--- src/rtl/hazard_stall_controller_pkg.sv ---
// Shared constants and FSM state encoding for the decode-stage hazard/stall controller.
package hazard_stall_controller_pkg;

    localparam int REG_ADDRESS_LEN = 4;
    localparam int MUL_CYCLES_DEF  = 4;

    typedef enum logic {
        HSC_IDLE     = 1'b0,
        HSC_MUL_BUSY = 1'b1
    } hsc_state_e;

    function automatic int cnt_width(input int cycles);
        return (cycles > 1) ? $clog2(cycles) : 1;
    endfunction

endpackage

--- src/rtl/hazard_stall_controller_mul_stall_fsm.sv ---
// Multiply stall sequencer: state, countdown, re-trigger guard and deferred flush.
module mul_stall_fsm
    import hazard_stall_controller_pkg::*;
#(
    parameter int MUL_CYCLES = MUL_CYCLES_DEF
) (
    input  logic clk,
    input  logic rst,
    input  logic i_exe_is_mul,
    input  logic i_flush_in,
    output logic o_mul_busy,
    output logic o_mul_done,
    output logic o_flush_pend
);

    localparam int               CNT_W    = cnt_width(MUL_CYCLES);
    localparam bit               MUL_EN   = (MUL_CYCLES > 1);
    localparam logic [CNT_W-1:0] CNT_LOAD = CNT_W'((MUL_CYCLES > 1) ? MUL_CYCLES - 2 : 0);
    localparam logic [CNT_W-1:0] CNT_ONE  = CNT_W'(1);

    hsc_state_e       r_state;
    logic [CNT_W-1:0] r_cnt;
    logic             r_mul_seen;
    logic             r_flush_pend;
    logic             r_mul_done;

    always_ff @(posedge clk or negedge rst) begin
        if (!rst) begin
            r_state      <= HSC_IDLE;
            r_cnt        <= '0;
            r_mul_seen   <= 1'b0;
            r_flush_pend <= 1'b0;
            r_mul_done   <= 1'b0;
        end else begin
            r_mul_seen <= 1'b0;
            r_mul_done <= 1'b0;
            case (r_state)
                HSC_IDLE: begin
                    // Any pending flush is consumed by this IDLE cycle.
                    r_flush_pend <= 1'b0;
                    if (MUL_EN && i_exe_is_mul && !r_mul_seen) begin
                        r_state    <= HSC_MUL_BUSY;
                        r_cnt      <= CNT_LOAD;
                        r_mul_done <= (CNT_LOAD == '0);
                    end
                end
                HSC_MUL_BUSY: begin
                    if (i_flush_in) r_flush_pend <= 1'b1;
                    if (r_cnt == '0) begin
                        r_state    <= HSC_IDLE;
                        r_mul_seen <= 1'b1;
                    end else begin
                        r_cnt      <= r_cnt - CNT_ONE;
                        r_mul_done <= (r_cnt == CNT_ONE);
                    end
                end
                default: r_state <= HSC_IDLE;
            endcase
        end
    end

    assign o_mul_busy   = (r_state == HSC_MUL_BUSY);
    assign o_mul_done   = r_mul_done;
    assign o_flush_pend = r_flush_pend;

endmodule

--- src/rtl/hazard_stall_controller.sv ---
// Decode-stage RAW hazard detection, multiply stall and flush sequencing.
// Define FORWARDING_EN to restrict the data hazard to EX load-use only.
module hazard_stall_controller
    import hazard_stall_controller_pkg::*;
#(
    parameter int MUL_CYCLES = MUL_CYCLES_DEF,
    parameter int REG_ADDR_W = REG_ADDRESS_LEN
) (
    input  logic                  clk,
    input  logic                  rst,
    input  logic [REG_ADDR_W-1:0] id_src1,
    input  logic [REG_ADDR_W-1:0] id_src2,
    input  logic                  id_two_src,
    input  logic                  id_ignore_hazard,
    input  logic [REG_ADDR_W-1:0] exe_dest,
    input  logic                  exe_wb_en,
    input  logic                  exe_mem_read,
    input  logic                  exe_is_mul,
    input  logic [REG_ADDR_W-1:0] mem_dest,
    input  logic                  mem_wb_en,
    input  logic                  flush_in,
    output logic                  pc_freeze,
    output logic                  id_bubble,
    output logic                  ex_hold,
    output logic                  mem_bubble,
    output logic                  flush_out,
    output logic                  mul_busy,
    output logic                  mul_done
);

    logic w_busy;
    logic w_done;
    logic w_flush_pend;
    logic w_m1;
    logic w_m2;
    logic w_hz;
    logic w_flush;
    logic w_unused;

    mul_stall_fsm #(
        .MUL_CYCLES (MUL_CYCLES)
    ) u_fsm (
        .clk          (clk),
        .rst          (rst),
        .i_exe_is_mul (exe_is_mul),
        .i_flush_in   (flush_in),
        .o_mul_busy   (w_busy),
        .o_mul_done   (w_done),
        .o_flush_pend (w_flush_pend)
    );

`ifdef FORWARDING_EN
    // EX results are forwarded; only a load in EX cannot satisfy a dependent read.
    assign w_m1     = exe_wb_en & exe_mem_read & (exe_dest == id_src1);
    assign w_m2     = exe_wb_en & exe_mem_read & (exe_dest == id_src2);
    assign w_unused = &{1'b0, mem_dest, mem_wb_en};
`else
    assign w_m1     = (exe_wb_en & (exe_dest == id_src1)) | (mem_wb_en & (mem_dest == id_src1));
    assign w_m2     = (exe_wb_en & (exe_dest == id_src2)) | (mem_wb_en & (mem_dest == id_src2));
    assign w_unused = &{1'b0, exe_mem_read};
`endif

    assign w_hz    = ~id_ignore_hazard & (w_m1 | (id_two_src & w_m2));
    assign w_flush = flush_in | w_flush_pend;

    // Outputs are gated by reset so the combinational paths are also quiet in reset.
    assign pc_freeze  = rst & (w_busy | (~w_flush & w_hz));
    assign id_bubble  = rst & ~w_busy & ~w_flush & w_hz;
    assign ex_hold    = rst & w_busy;
    assign mem_bubble = rst & w_busy;
    assign flush_out  = rst & ~w_busy & w_flush;
    assign mul_busy   = rst & w_busy;
    assign mul_done   = rst & w_done;

endmodule

--- config.mk ---
export PLATFORM = ihp-sg13g2
export DESIGN_NAME = hazard_stall_controller
export DESIGN_NICKNAME = d
export VERILOG_FILES = /design/src/rtl/hazard_stall_controller_pkg.sv /design/src/rtl/hazard_stall_controller_mul_stall_fsm.sv /design/src/rtl/hazard_stall_controller.sv
export SDC_FILE = /design/constraint.sdc
export NUM_CORES = 1
export LEC_CHECK = 0
export BUFFER_PORTS_ARGS = -buffer_cell sg13g2_buf_2
export CORE_AREA = 24 24 87 90
export CTS_CLUSTER_DIAMETER = 120
export DETAILED_ROUTE_END_ITERATION = 12
export DIE_AREA = 0 0 111 114
export GPL_ROUTABILITY_DRIVEN = 0
export HOLD_SLACK_MARGIN = 0.05
export PLACE_DENSITY = 0.44
export SYNTH_ARGS = -nofsm -noshare
export SYNTH_HDL_FRONTEND = slang
export SYNTH_SLANG_ARGS = --single-unit
--- constraint.sdc ---
create_clock -name clk -period 1 [get_ports clk]
set_clock_uncertainty 0.15 [all_clocks]
set_input_delay 0 -clock clk [delete_from_list [all_inputs] [get_ports clk]]
set_output_delay 0 -clock clk [all_outputs]
set_load 0.01 [all_outputs]
==> results of run 1 <==
[cell type report]
class,instances,share of cell area
Timing Repair Buffer,33,0.264
Sequential cell,6,0.250
Multi-Input combinational cell,44,0.443
Inverter,4,0.0201
Clock buffer,3,0.0231
[state kept, by name, summed over array words and instances (netlist names)]
signal and flops:
u_fsm.r_mul_seen 1, u_fsm.o_mul_done 1, u_fsm.o_mul_busy 1, u_fsm.r_cnt 2, u_fsm.o_flush_pend 1
[per-layer routing]
layer | track usage | part of all wire
Metal2 | 0.0605 | 0.46
Metal3 | 0.0494 | 0.54
Metal4 | 0 | 0
Metal5 | 0 | 0
[worst register-to-register path, stage delays in order (launching register included)]
cell and delay (ns):
dfrbpq_1 0.23, inv_2 0.09, nor3_1 0.14, a21oi_1 0.05
[kinds of logic after synthesis]
kind of cell / after synthesis / synth area share
simple gates: 21 / 0.247
flops: 6 / 0.348
compound gates: 7 / 0.0859
buf+inv: 6 / 0.0430
xor+xnor: 16 / 0.275
[worst paths after layout]
path	slack [ns]	to	startpoint	depth (start not counted)
max	0.10	id_bubble	u_fsm.o_flush_pend	5
max in group asynchronous	0.58	u_fsm.r_cnt[1]	rst	2
min	0.1	u_fsm.o_mul_busy	rst	2
max reg2reg	0.22	u_fsm.o_mul_busy	u_fsm.o_mul_busy	3
min in group clk	0.10	u_fsm.o_flush_pend	flush_in	4
min reg2reg	0.15	u_fsm.o_mul_done	u_fsm.r_cnt[1]	1
[cell usage after synthesis (2+ instances only)]
cell type	instances
nor2_1	3
and3_1	2
dfrbpq_1	6
and2_1	4
xor2_1	12
inv_1	4
a22oi_1	2
a21oi_1	3
xnor2_1	4
buf_1	2
nor3_1	5
nor3_2	2
[per-stage QoR]
stage	utilization	instance area, µm²	setup WS (ns)
6_report	0.309	1180	0.100
5_1_grt	0.309	1180	0.0401
4_1_cts	0.307	1170	0.00330
3_5_place_dp	0.292	1110	0.140
3_3_place_gp	0.292	1110	0.170
2_1_floorplan	-	844	0.285
[report_power, final]
part,switching [µW],internal [µW]
logic,143,139
clock network,56.1,58.9
registers,44.9,466
[what timing repair did]
action	4_1_cts	5_1_grt
endpoints found under the setup margin	0	6
hold endpoints to repair	4	0
resized for setup	0	4
hold buffers	2	0
==> results by group, run 1 <==
Setup path
  – Worst path bufs/invs: 1
  – Worst path cell trace: nor2_2 -> nand3b_1 -> a21oi_2 -> and2_1 -> buf_2
  – CP startpoint kind: register
  – CP max stage cell: dfrbpq_1
  – Arrival @ worst endpoint: 0.75 ns
  – CP max FO: 3
  – Crit path kind: register to output pin
  – CP required: 0.85 ns
  – Largest stage delay on the critical path: 0.18 ns
  – Crit path capture type: output pin
  – Top delay family on crit path: simple AND/OR/NAND/NOR gates

Place
  – Placed insts: 85
  – Buffers on Ports: 30
  – DP HPWL: 2.06 mm

Synthesis
  – Yosys cell types: 19
  – Synth Warn #: 1
  – Mapped Cells: 56
  – Post-synthesis sequential area ratio: 0.348
  – Mapped Avg Cell Area: 15.1 µm²
  – Mapped cell area: 844 µm²
  – Largest cells by area after synthesis: dfrbpq_1 35%, xor2_1 21%, xnor2_1 6.9%, nor3_1 5.4%, and2_1 4.3%
  – FF+latch count, synth: 6
  – Synth Flop Type: dfrbpq_1
  – Yosys top cell by area: dfrbpq_1
  – Post-synth top area share: 0.348
  – Synth Net Count: 81

STA
  – Max-slew headroom: 0.926
  – Final Hold Slack: 0.0957 ns
  – Final Slew Violations: 0
  – Hold Fails Final Rpt: 0
  – FMAX: 1110 MHz
  – Slew of the pin with the lowest slew margin: 0.185 ns
  – RSZ-0062 raised after global routing: no
  – # setup viols final: 0
  – Max-fanout violation count: 0
  – Fin crit period: 0.900 ns
  – Setup TNS: 0 ns
  – Final worst path period share: 0.900

Layout
  – Commonest non-fill, non-tap cell in the layout: buf_2
  – Layout area overhead: 39.4%
  – Finished Layout Cells: 90
  – Final nets: 117
  – Multi-input logic area: 521 µm²
  – FILL cells: 273
  – FF/Latch Area: 294 µm²
  – Diode count: 0
  – Most frequent cells in the layout: 33 x buf_2, 12 x xor2_1, 6 x dfrbpq_1, 5 x nor3_1
  – Layout cell share with drive strength beyond 1: 0.433

Route
  – DRC Markers: 0
  – DR iter-0 viols: 38
  – Vias/cell: 4.98
  – WL Metal3: 1.27 mm
  – Final WL: 2.35 mm
  – Via count: 448
  – Metal4 wire len: 0 µm
  – Wire length on Metal2: 1.08 mm
  – ANT nets after route: 0
  – Pre-Repair DR Iteration Count: 3
  – Wirelength per Cell: 26.1 µm

Floorplan
  – Io pins: 32
  – Die Ht: 114 µm
  – Core Box Area: 3800 µm²
  – Initial core utilization: 0.222
  – Die area: 12,700 µm²
  – Die W: 111 µm
  – Tap cells: 0
  – Row cnt: 16

CTS
  – CTS Root Cell: buf_2
  – Number of CTS-inserted buffers: 3
  – CTS max path bufs: 2
  – Post-CTS Setup Bufs: 0
  – H-Tree Depth: 1
  – Clock-pin transition on the worst setup and hold timing paths: 0.04 ns
  – Worst-Skew Late Latency: 0.15 ns
  – CTS Sinks: 6
  – CTS tree: done

Global route
  – First-pass GRT wire length: 3.46 mm
  – Initial antenna violation count: 0
  – Largest net degree at the start of global routing: 8
  – Vias in the first global route: 508
  – Grt ovf: 0
  – Tot GR Track Use: 0.0272

Power
  – Lkg Pwr: 0.168 µW
  – Worst vdd ir: 3010 µV
  – Total chip power: 907 µW
  – Power per cell area: 772 nW/µm²

Run
  – Max Cap Viol: 0

Hold path
  – HP Class: input port to asynchronous set/reset pin

Run status
  – Status: finished clean
Note: power is estimated with default switching activity, not from simulation.
==> run 2, diff against run 1 <==
- clock period: 1 -> 0.9 ns (I/O delays scaled with it)
==> results by group, run 2 (same netlist as run 1, synthesis figures left out) <==
Run status
  – Status: finished clean (unchanged)

Power
  – Lkg Pwr: 0.168 µW (about the same)
  – Worst vdd ir: 730 µV (was 3010 µV)
  – Power per cell area: 860 nW/µm² (was 772 nW/µm²)
  – Total chip power: 1030 µW (was 907 µW)

Route
  – WL Metal3: 1.25 mm (was 1.27 mm)
  – Final WL: 2.31 mm (was 2.35 mm)
  – Metal4 wire len: 0 µm (unchanged)
  – DRC Markers: 0 (unchanged)
  – ANT nets after route: 0 (unchanged)
  – Vias/cell: 4.85 (was 4.98)
  – DR iter-0 viols: 17 (was 38)
  – Wirelength per Cell: 24.8 µm (was 26.1 µm)
  – Pre-Repair DR Iteration Count: 3 (unchanged)
  – Wire length on Metal2: 1.06 mm (was 1.08 mm)
  – Via count: 451 (was 448)

CTS
  – CTS max path bufs: 2 (unchanged)
  – H-Tree Depth: 1 (unchanged)
  – CTS Sinks: 6 (unchanged)
  – Worst-Skew Late Latency: 0.14 ns (was 0.15 ns)
  – Clock-pin transition on the worst setup and hold timing paths: 0.04 ns (about the same)
  – CTS tree: done (unchanged)
  – # hold bufs at CTS: 1 (was 2)
  – Number of CTS-inserted buffers: 3 (unchanged)
  – CTS Root Cell: buf_2 (unchanged)

Global route
  – Tot GR Track Use: 0.0278 (was 0.0272)
  – Grt ovf: 0 (unchanged)
  – Vias in the first global route: 556 (was 508)
  – First-pass GRT wire length: 3.60 mm (was 3.46 mm)
  – Largest net degree at the start of global routing: 8 (unchanged)
  – Initial antenna violation count: 0 (unchanged)

Layout
  – Final nets: 120 (was 117)
  – Most frequent cells in the layout: 33 x buf_2, 12 x xor2_1, 6 x dfrbpq_1, 5 x buf_1 (was 33 x buf_2, 12 x xor2_1, 6 x dfrbpq_1, 5 x nor3_1)
  – Commonest non-fill, non-tap cell in the layout: buf_2 (unchanged)
  – FF/Latch Area: 294 µm² (unchanged)
  – Max FFs per register: 2 (unchanged)
  – FILL cells: 265 (was 273)
  – Diode count: 0 (unchanged)
  – Multi-input logic area: 528 µm² (was 521 µm²)
  – Layout area overhead: 41.9% (was 39.4%)
  – Finished Layout Cells: 93 (was 90)
  – Layout cell share with drive strength beyond 1: 0.430 (was 0.433)
  – Largest reg by FF count: u_fsm.r_cnt (unchanged)
  – Final Instance Area: 1200 µm² (was 1180 µm²)

Floorplan
  – Die W: 111 µm (unchanged)
  – Tap cells: 0 (unchanged)
  – Initial core utilization: 0.222 (unchanged)
  – Die area: 12,700 µm² (unchanged)
  – Core Box Area: 3800 µm² (unchanged)
  – Io pins: 32 (unchanged)
  – Die Ht: 114 µm (unchanged)
  – Row cnt: 16 (unchanged)

STA
  – Fin crit period: 0.873 ns
  – Final Slew Violations: 0 (unchanged)
  – Setup TNS: 0 ns (unchanged)
  – Max-fanout violation count: 0 (unchanged)
  – # setup viols final: 0 (unchanged)
  – Final worst path period share: 0.970
  – Final Hold Slack: 0.0445 ns (was 0.0957 ns)
  – Slew of the pin with the lowest slew margin: 0.186 ns (was 0.185 ns)
  – RSZ-0062 raised after global routing: yes (was no)
  – Hold Fails Final Rpt: 0 (unchanged)
  – FMAX: 1150 MHz
  – Max-slew headroom: 0.926 (about the same)

Setup path
  – Worst path cell trace: nor2_2 -> nand3b_1 -> a21oi_2 -> and2_1 -> buf_2 (unchanged)
  – CP startpoint kind: register (unchanged)
  – Crit path kind: register to output pin (unchanged)
  – Largest stage delay on the critical path: 0.18 ns (about the same)
  – CP required: 0.75 ns (was 0.85 ns)
  – CP max FO: 2 (was 3)
  – CP max stage cell: dfrbpq_1 (unchanged)
  – Crit path capture type: output pin (unchanged)
  – Arrival @ worst endpoint: 0.72 ns (was 0.75 ns)
  – Flop2flop setup slack: 0.18 ns (was 0.22 ns)

Hold path
  – HP Class: input port to register (was input port to asynchronous set/reset pin)

Place
  – Buffers on Ports: 30 (unchanged)
  – DP HPWL: 2.04 mm (was 2.06 mm)
  – Placed insts: 87 (was 85)
  – DP Area: 1120 µm² (was 1110 µm²)

Run
  – Max Cap Viol: 0 (unchanged)
run 2: cell types whose count changed in the layout (fill, tap and decap cells not counted), sizes merged:
cell,change
buf,+4
dlygate4sd2,-1
run 2: worst paths after layout:
kind | start | endpoint | depth (start not counted)
min reg2reg | u_fsm.r_cnt[1] | u_fsm.o_mul_done | 1
min in group asynchronous | rst | u_fsm.r_cnt[0] | 2
max in group asynchronous | rst | u_fsm.r_mul_seen | 2
min | flush_in | u_fsm.o_flush_pend | 5
max | u_fsm.o_flush_pend | id_bubble | 5
max reg2reg | u_fsm.o_mul_busy | u_fsm.r_cnt[1] | 4
run 2: timing repair:
| item | in CTS | in global routing |
|---|---|---|
| setup endpoints to repair | 2 | 5 |
| hold endpoints to repair | 4 | 1 |
| gates resized for setup | 1 | 3 |
| setup buffers | 1 | 1 |
| pin swaps | 2 | 2 |
run 2: area by class of cell:
type,instances,area share
clock buffer,3,0.0227
inverter,4,0.0197
multi-input combinational,44,0.441
sequential,6,0.245
timing repair buffer,36,0.271
run 2: metrics by stage:
step,utilization,setup WS [ns]
after detailed placement,0.295,0.0630
after global routing,0.315,-0.0384
after CTS,0.310,-0.00655
after global placement,0.295,0.0695
after floorplan,-,0.185
final,0.315,0.0270
run 2: per-layer routing:
metal,global-route usage,up-vias,share of wire
Metal1,-,263,-
Metal3,0.0514,0,0.54
Metal4,0,0,0
Metal5,0,-,0
Metal2,0.0605,188,0.46
run 2: report_power, final:
part | switching [µW] | internal (µW) | total, µW
logic | 179 | 167 | 346
registers | 42.6 | 517 | 560
clock network | 58.6 | 65.4 | 124
total | 280 | 750 | 1030
run 2: worst max-delay path, delay by kind of cell (launching register included):
kind / cells / cell delay (ns)
flip-flops: 1 / 0.18
AND/OR/NAND/NOR: 3 / 0.24
buffers and inverters: 1 / 0.08
AO/OA/AOI/OAI: 1 / 0.08
==> run 3, diff against run 2 <==
--- a/config.mk
+++ b/config.mk
@@ -7,2 +7,3 @@
 export LEC_CHECK = 0
+export ABC_AREA = 1
 export BUFFER_PORTS_ARGS = -buffer_cell sg13g2_buf_2
@@ -14,3 +15,3 @@
 export HOLD_SLACK_MARGIN = 0.05
-export PLACE_DENSITY = 0.44
+export PLACE_DENSITY = 0.49
 export SYNTH_ARGS = -nofsm -noshare
--- a/constraint.sdc
+++ b/constraint.sdc
@@ -4,2 +4,2 @@
 set_output_delay 0 -clock clk [all_outputs]
-set_load 0.01 [all_outputs]
+set_load 0.1 [all_outputs]
==> results by group, run 3 <==
Floorplan
  – Die W: 111 µm (unchanged)
  – Row cnt: 16 (unchanged)
  – Die area: 12,700 µm² (unchanged)
  – Initial core utilization: 0.273 (was 0.222)
  – Die Ht: 114 µm (unchanged)
  – Tap cells: 0 (unchanged)
  – Io pins: 32 (unchanged)
  – Core Box Area: 3800 µm² (unchanged)

Route
  – Wirelength per Cell: 20.7 µm (was 24.8 µm)
  – ANT nets after route: 0 (unchanged)
  – DR iter-0 viols: 36 (was 17)
  – Via count: 583 (was 451)
  – Vias/cell: 4.78 (was 4.85)
  – Final WL: 2.53 mm (was 2.31 mm)
  – Pre-Repair DR Iteration Count: 4 (was 3)
  – DRC Markers: 0 (unchanged)

Power
  – Total chip power: 1360 µW (was 1030 µW)
  – Power per cell area: 875 nW/µm² (was 860 nW/µm²)
  – Lkg Pwr: 0.150 µW (was 0.168 µW)
  – Worst vdd ir: 19,700 µV (was 730 µV)

CTS
  – CTS max path bufs: 2 (unchanged)
  – CTS Root Cell: buf_2 (unchanged)
  – H-Tree Depth: 1 (unchanged)
  – Post-CTS Setup Bufs: 0 (was 1)
  – CTS tree: done (unchanged)
  – Worst-Skew Late Latency: 0.14 ns (about the same)
  – # hold bufs at CTS: 3 (was 1)
  – CTS Sinks: 6 (unchanged)
  – Number of CTS-inserted buffers: 3 (unchanged)
  – Clock-pin transition on the worst setup and hold timing paths: 0.04 ns (about the same)

Run
  – Max Cap Viol: 0 (unchanged)

Setup path
  – Worst Setup SP: id_src2[2] (was u_fsm.o_flush_pend)
  – CP max stage cell: buf_16 (was dfrbpq_1)
  – CP required: 0.75 ns (about the same)
  – Worst path most repeated cell: nand2_2
  – Top delay family on crit path: simple AND/OR/NAND/NOR gates (unchanged)
  – Largest stage delay on the critical path: 0.12 ns (was 0.18 ns)
  – CP max FO: 3 (was 2)
  – Crit path capture type: output pin (unchanged)
  – CP startpoint kind: input port (was register)
  – Crit path kind: input port to output pin (was register to output pin)
  – Worst path cell trace: buf_2 -> inv_1 -> nor2_1 -> nor2_2 -> nor2b_2 -> nand2_2 -> nand2_2 -> nand2_2 -> nand2_2 -> nand2_2 -> nand2_1 -> buf_16 (was nor2_2 -> nand3b_1 -> a21oi_2 -> and2_1 -> buf_2)
  – Worst path bufs/invs: 3 (was 1)
  – Reg2reg start: u_fsm.o_mul_busy (unchanged)
  – Arrival @ worst endpoint: 0.74 ns (was 0.72 ns)

STA
  – Max-slew headroom: 0.912 (was 0.926)
  – Final Slew Violations: 0 (unchanged)
  – FMAX: 1130 MHz (was 1150 MHz)
  – Fin crit period: 0.885 ns (was 0.873 ns)
  – RSZ-0062 raised after global routing: yes (unchanged)
  – Final worst path period share: 0.983 (was 0.970)
  – Final Hold Slack: -0.0640 ns (was 0.0445 ns)
  – Hold Fails Final Rpt: 1 (was 0)
  – Slew of the pin with the lowest slew margin: 0.220 ns (was 0.186 ns)
  – Max-fanout violation count: 0 (unchanged)
  – # setup viols final: 0 (unchanged)

Global route
  – Tot GR Track Use: 0.0275 (was 0.0278)
  – First-pass GRT wire length: 3.74 mm (was 3.60 mm)
  – Vias in the first global route: 635 (was 556)
  – Initial antenna violation count: 0 (unchanged)
  – Grt ovf: 0 (unchanged)
  – Largest net degree at the start of global routing: 7 (was 8)

Synthesis
  – FF+latch count, synth: 6 (unchanged)
  – Mapped Cells: 87 (was 56)
  – Synth Net Count: 112 (was 81)
  – Mapped cell area: 1040 µm² (was 844 µm²)
  – Synth Flop Type: dfrbpq_1 (unchanged)
  – Yosys top cell by area: dfrbpq_1 (unchanged)
  – Post-synthesis sequential area ratio: 0.283 (was 0.348)
  – Yosys cell types: 22 (was 19)
  – Count leader, synth: nor2_1 (was xor2_1)
  – Synth Warn #: 1 (unchanged)
  – Post-synth top area share: 0.283 (was 0.348)
  – Most instantiated cells after synthesis: 14 x nor2_1, 9 x inv_1, 8 x nand2_1, 6 x dfrbpq_1, 6 x nand2_2 (was 12 x xor2_1, 6 x dfrbpq_1, 5 x nor3_1)
  – Mapped Avg Cell Area: 11.9 µm² (was 15.1 µm²)
  – Largest cells by area after synthesis: dfrbpq_1 28%, nor2_1 9.8%, xnor2_1 7.0%, nand2_2 6.3%, nand2_1 5.6% (was dfrbpq_1 35%, xor2_1 21%, xnor2_1 6.9%, nor3_1 5.4%, and2_1 4.3%)

Place
  – Buffers on Ports: 30 (unchanged)
  – DP HPWL: 2.23 mm (was 2.04 mm)

Layout
  – Diode count: 0 (unchanged)
  – Commonest non-fill, non-tap cell in the layout: buf_2 (unchanged)
  – Final nets: 149 (was 120)
  – Max FFs per register: 2 (unchanged)
  – Most frequent cells in the layout: 25 x buf_2, 13 x nor2_1, 8 x inv_1, 7 x nand2_2, 7 x nand2_1 (was 33 x buf_2, 12 x xor2_1, 6 x dfrbpq_1, 5 x buf_1)
  – Largest reg by FF count: u_fsm.r_cnt (unchanged)
  – Layout area overhead: 49.5% (was 41.9%)
  – Final Core Density: 0.408 (was 0.315)
  – Layout cell share with drive strength beyond 1: 0.492 (was 0.430)

Hold path
  – HP Class: input port to register (unchanged)
  – Hold Path Origin: flush_in (unchanged)

Run status
  – Failing checks: negative hold slack
  – Status: complete, but fails checks (was finished clean)
==> run 3: what timing repair did <==
| action | 4_1_cts | 5_1_grt |
|---|---|---|
| resized for setup | 0 | 10 |
| setup endpoints to repair | 5 | 5 |
| cloned | 0 | 0 |
| endpoints found under the hold margin | 7 | 1 |
| pin swaps | 2 | 6 |
==> run 3: worst register-to-register path: cells and delay by family, from the launching register on <==
family,cells,stage delay [ns]
and+or+nand+nor,2,0.17
buffers and inverters,1,0.05
DFF,1,0.21
AOI/OAI and AO/OA,1,0.05
==> run 3: power by group <==
part | switching [µW] | total (µW) | internal, µW
Combinational | 398 | 649 | 251
Sequential | 61.2 | 588 | 526
Clock | 55.8 | 121 | 65.3
==> run 3: final timing paths <==
kind,to,slack [ns],depth (start not counted)
max in group asynchronous,u_fsm.o_mul_done,0.17,3
min in group asynchronous,u_fsm.o_flush_pend,0.32,2
worst max-delay path,pc_freeze,0.01,12
worst min register to register,u_fsm.r_mul_seen,0.14,1
worst max register to register,u_fsm.r_cnt[0],0.16,4
worst min-delay path,u_fsm.o_flush_pend,-0.06,3
==> run 3: per-stage QoR <==
step | area [µm²] | worst slack, ns | TNS (ns) | instances
detailed placement | 1380 | 0.00194 | 0 | 116
finish | 1550 | 0.0149 | 0 | 122
CTS | 1460 | -0.0243 | -0.104 | 122
global route | 1550 | -0.0548 | -0.100 | 122
global placement | 1380 | 0.0142 | 0 | 116
floorplan | 1060 | -0.0437 | -0.0746 | 87
==> run 3: cell families (layout without fill, tap and decap cells) <==
logic type | count (synthesis) | in the layout | synth area share
AND/OR/NAND/NOR | 47 | 47 | 0.420
AO/OA/AOI/OAI | 9 | 9 | 0.0856
XOR/XNOR | 6 | 6 | 0.0839
buffers and inverters | 19 | 54 | 0.128
flip-flops | 6 | 6 | 0.283
==> run 3: per-layer routing <==
layer / part of all wire / routed length [µm] / vias to the layer above / track usage
Metal1: - / - / 340 / -
Metal2: 0.53 / 1350 / 241 / 0.0648
Metal3: 0.47 / 1180 / 2 / 0.0475
Metal4: 0.00079 / 2 / 0 / 0
Metal5: 0 / 0 / - / 0
==> run 3: final cells by class <==
cell class	count	area, µm²
clock buffer	3	27.2
fill	260	2250
inverter	17	120
multi-input combinational	62	626
sequential	6	296
timing repair buffer	34	483
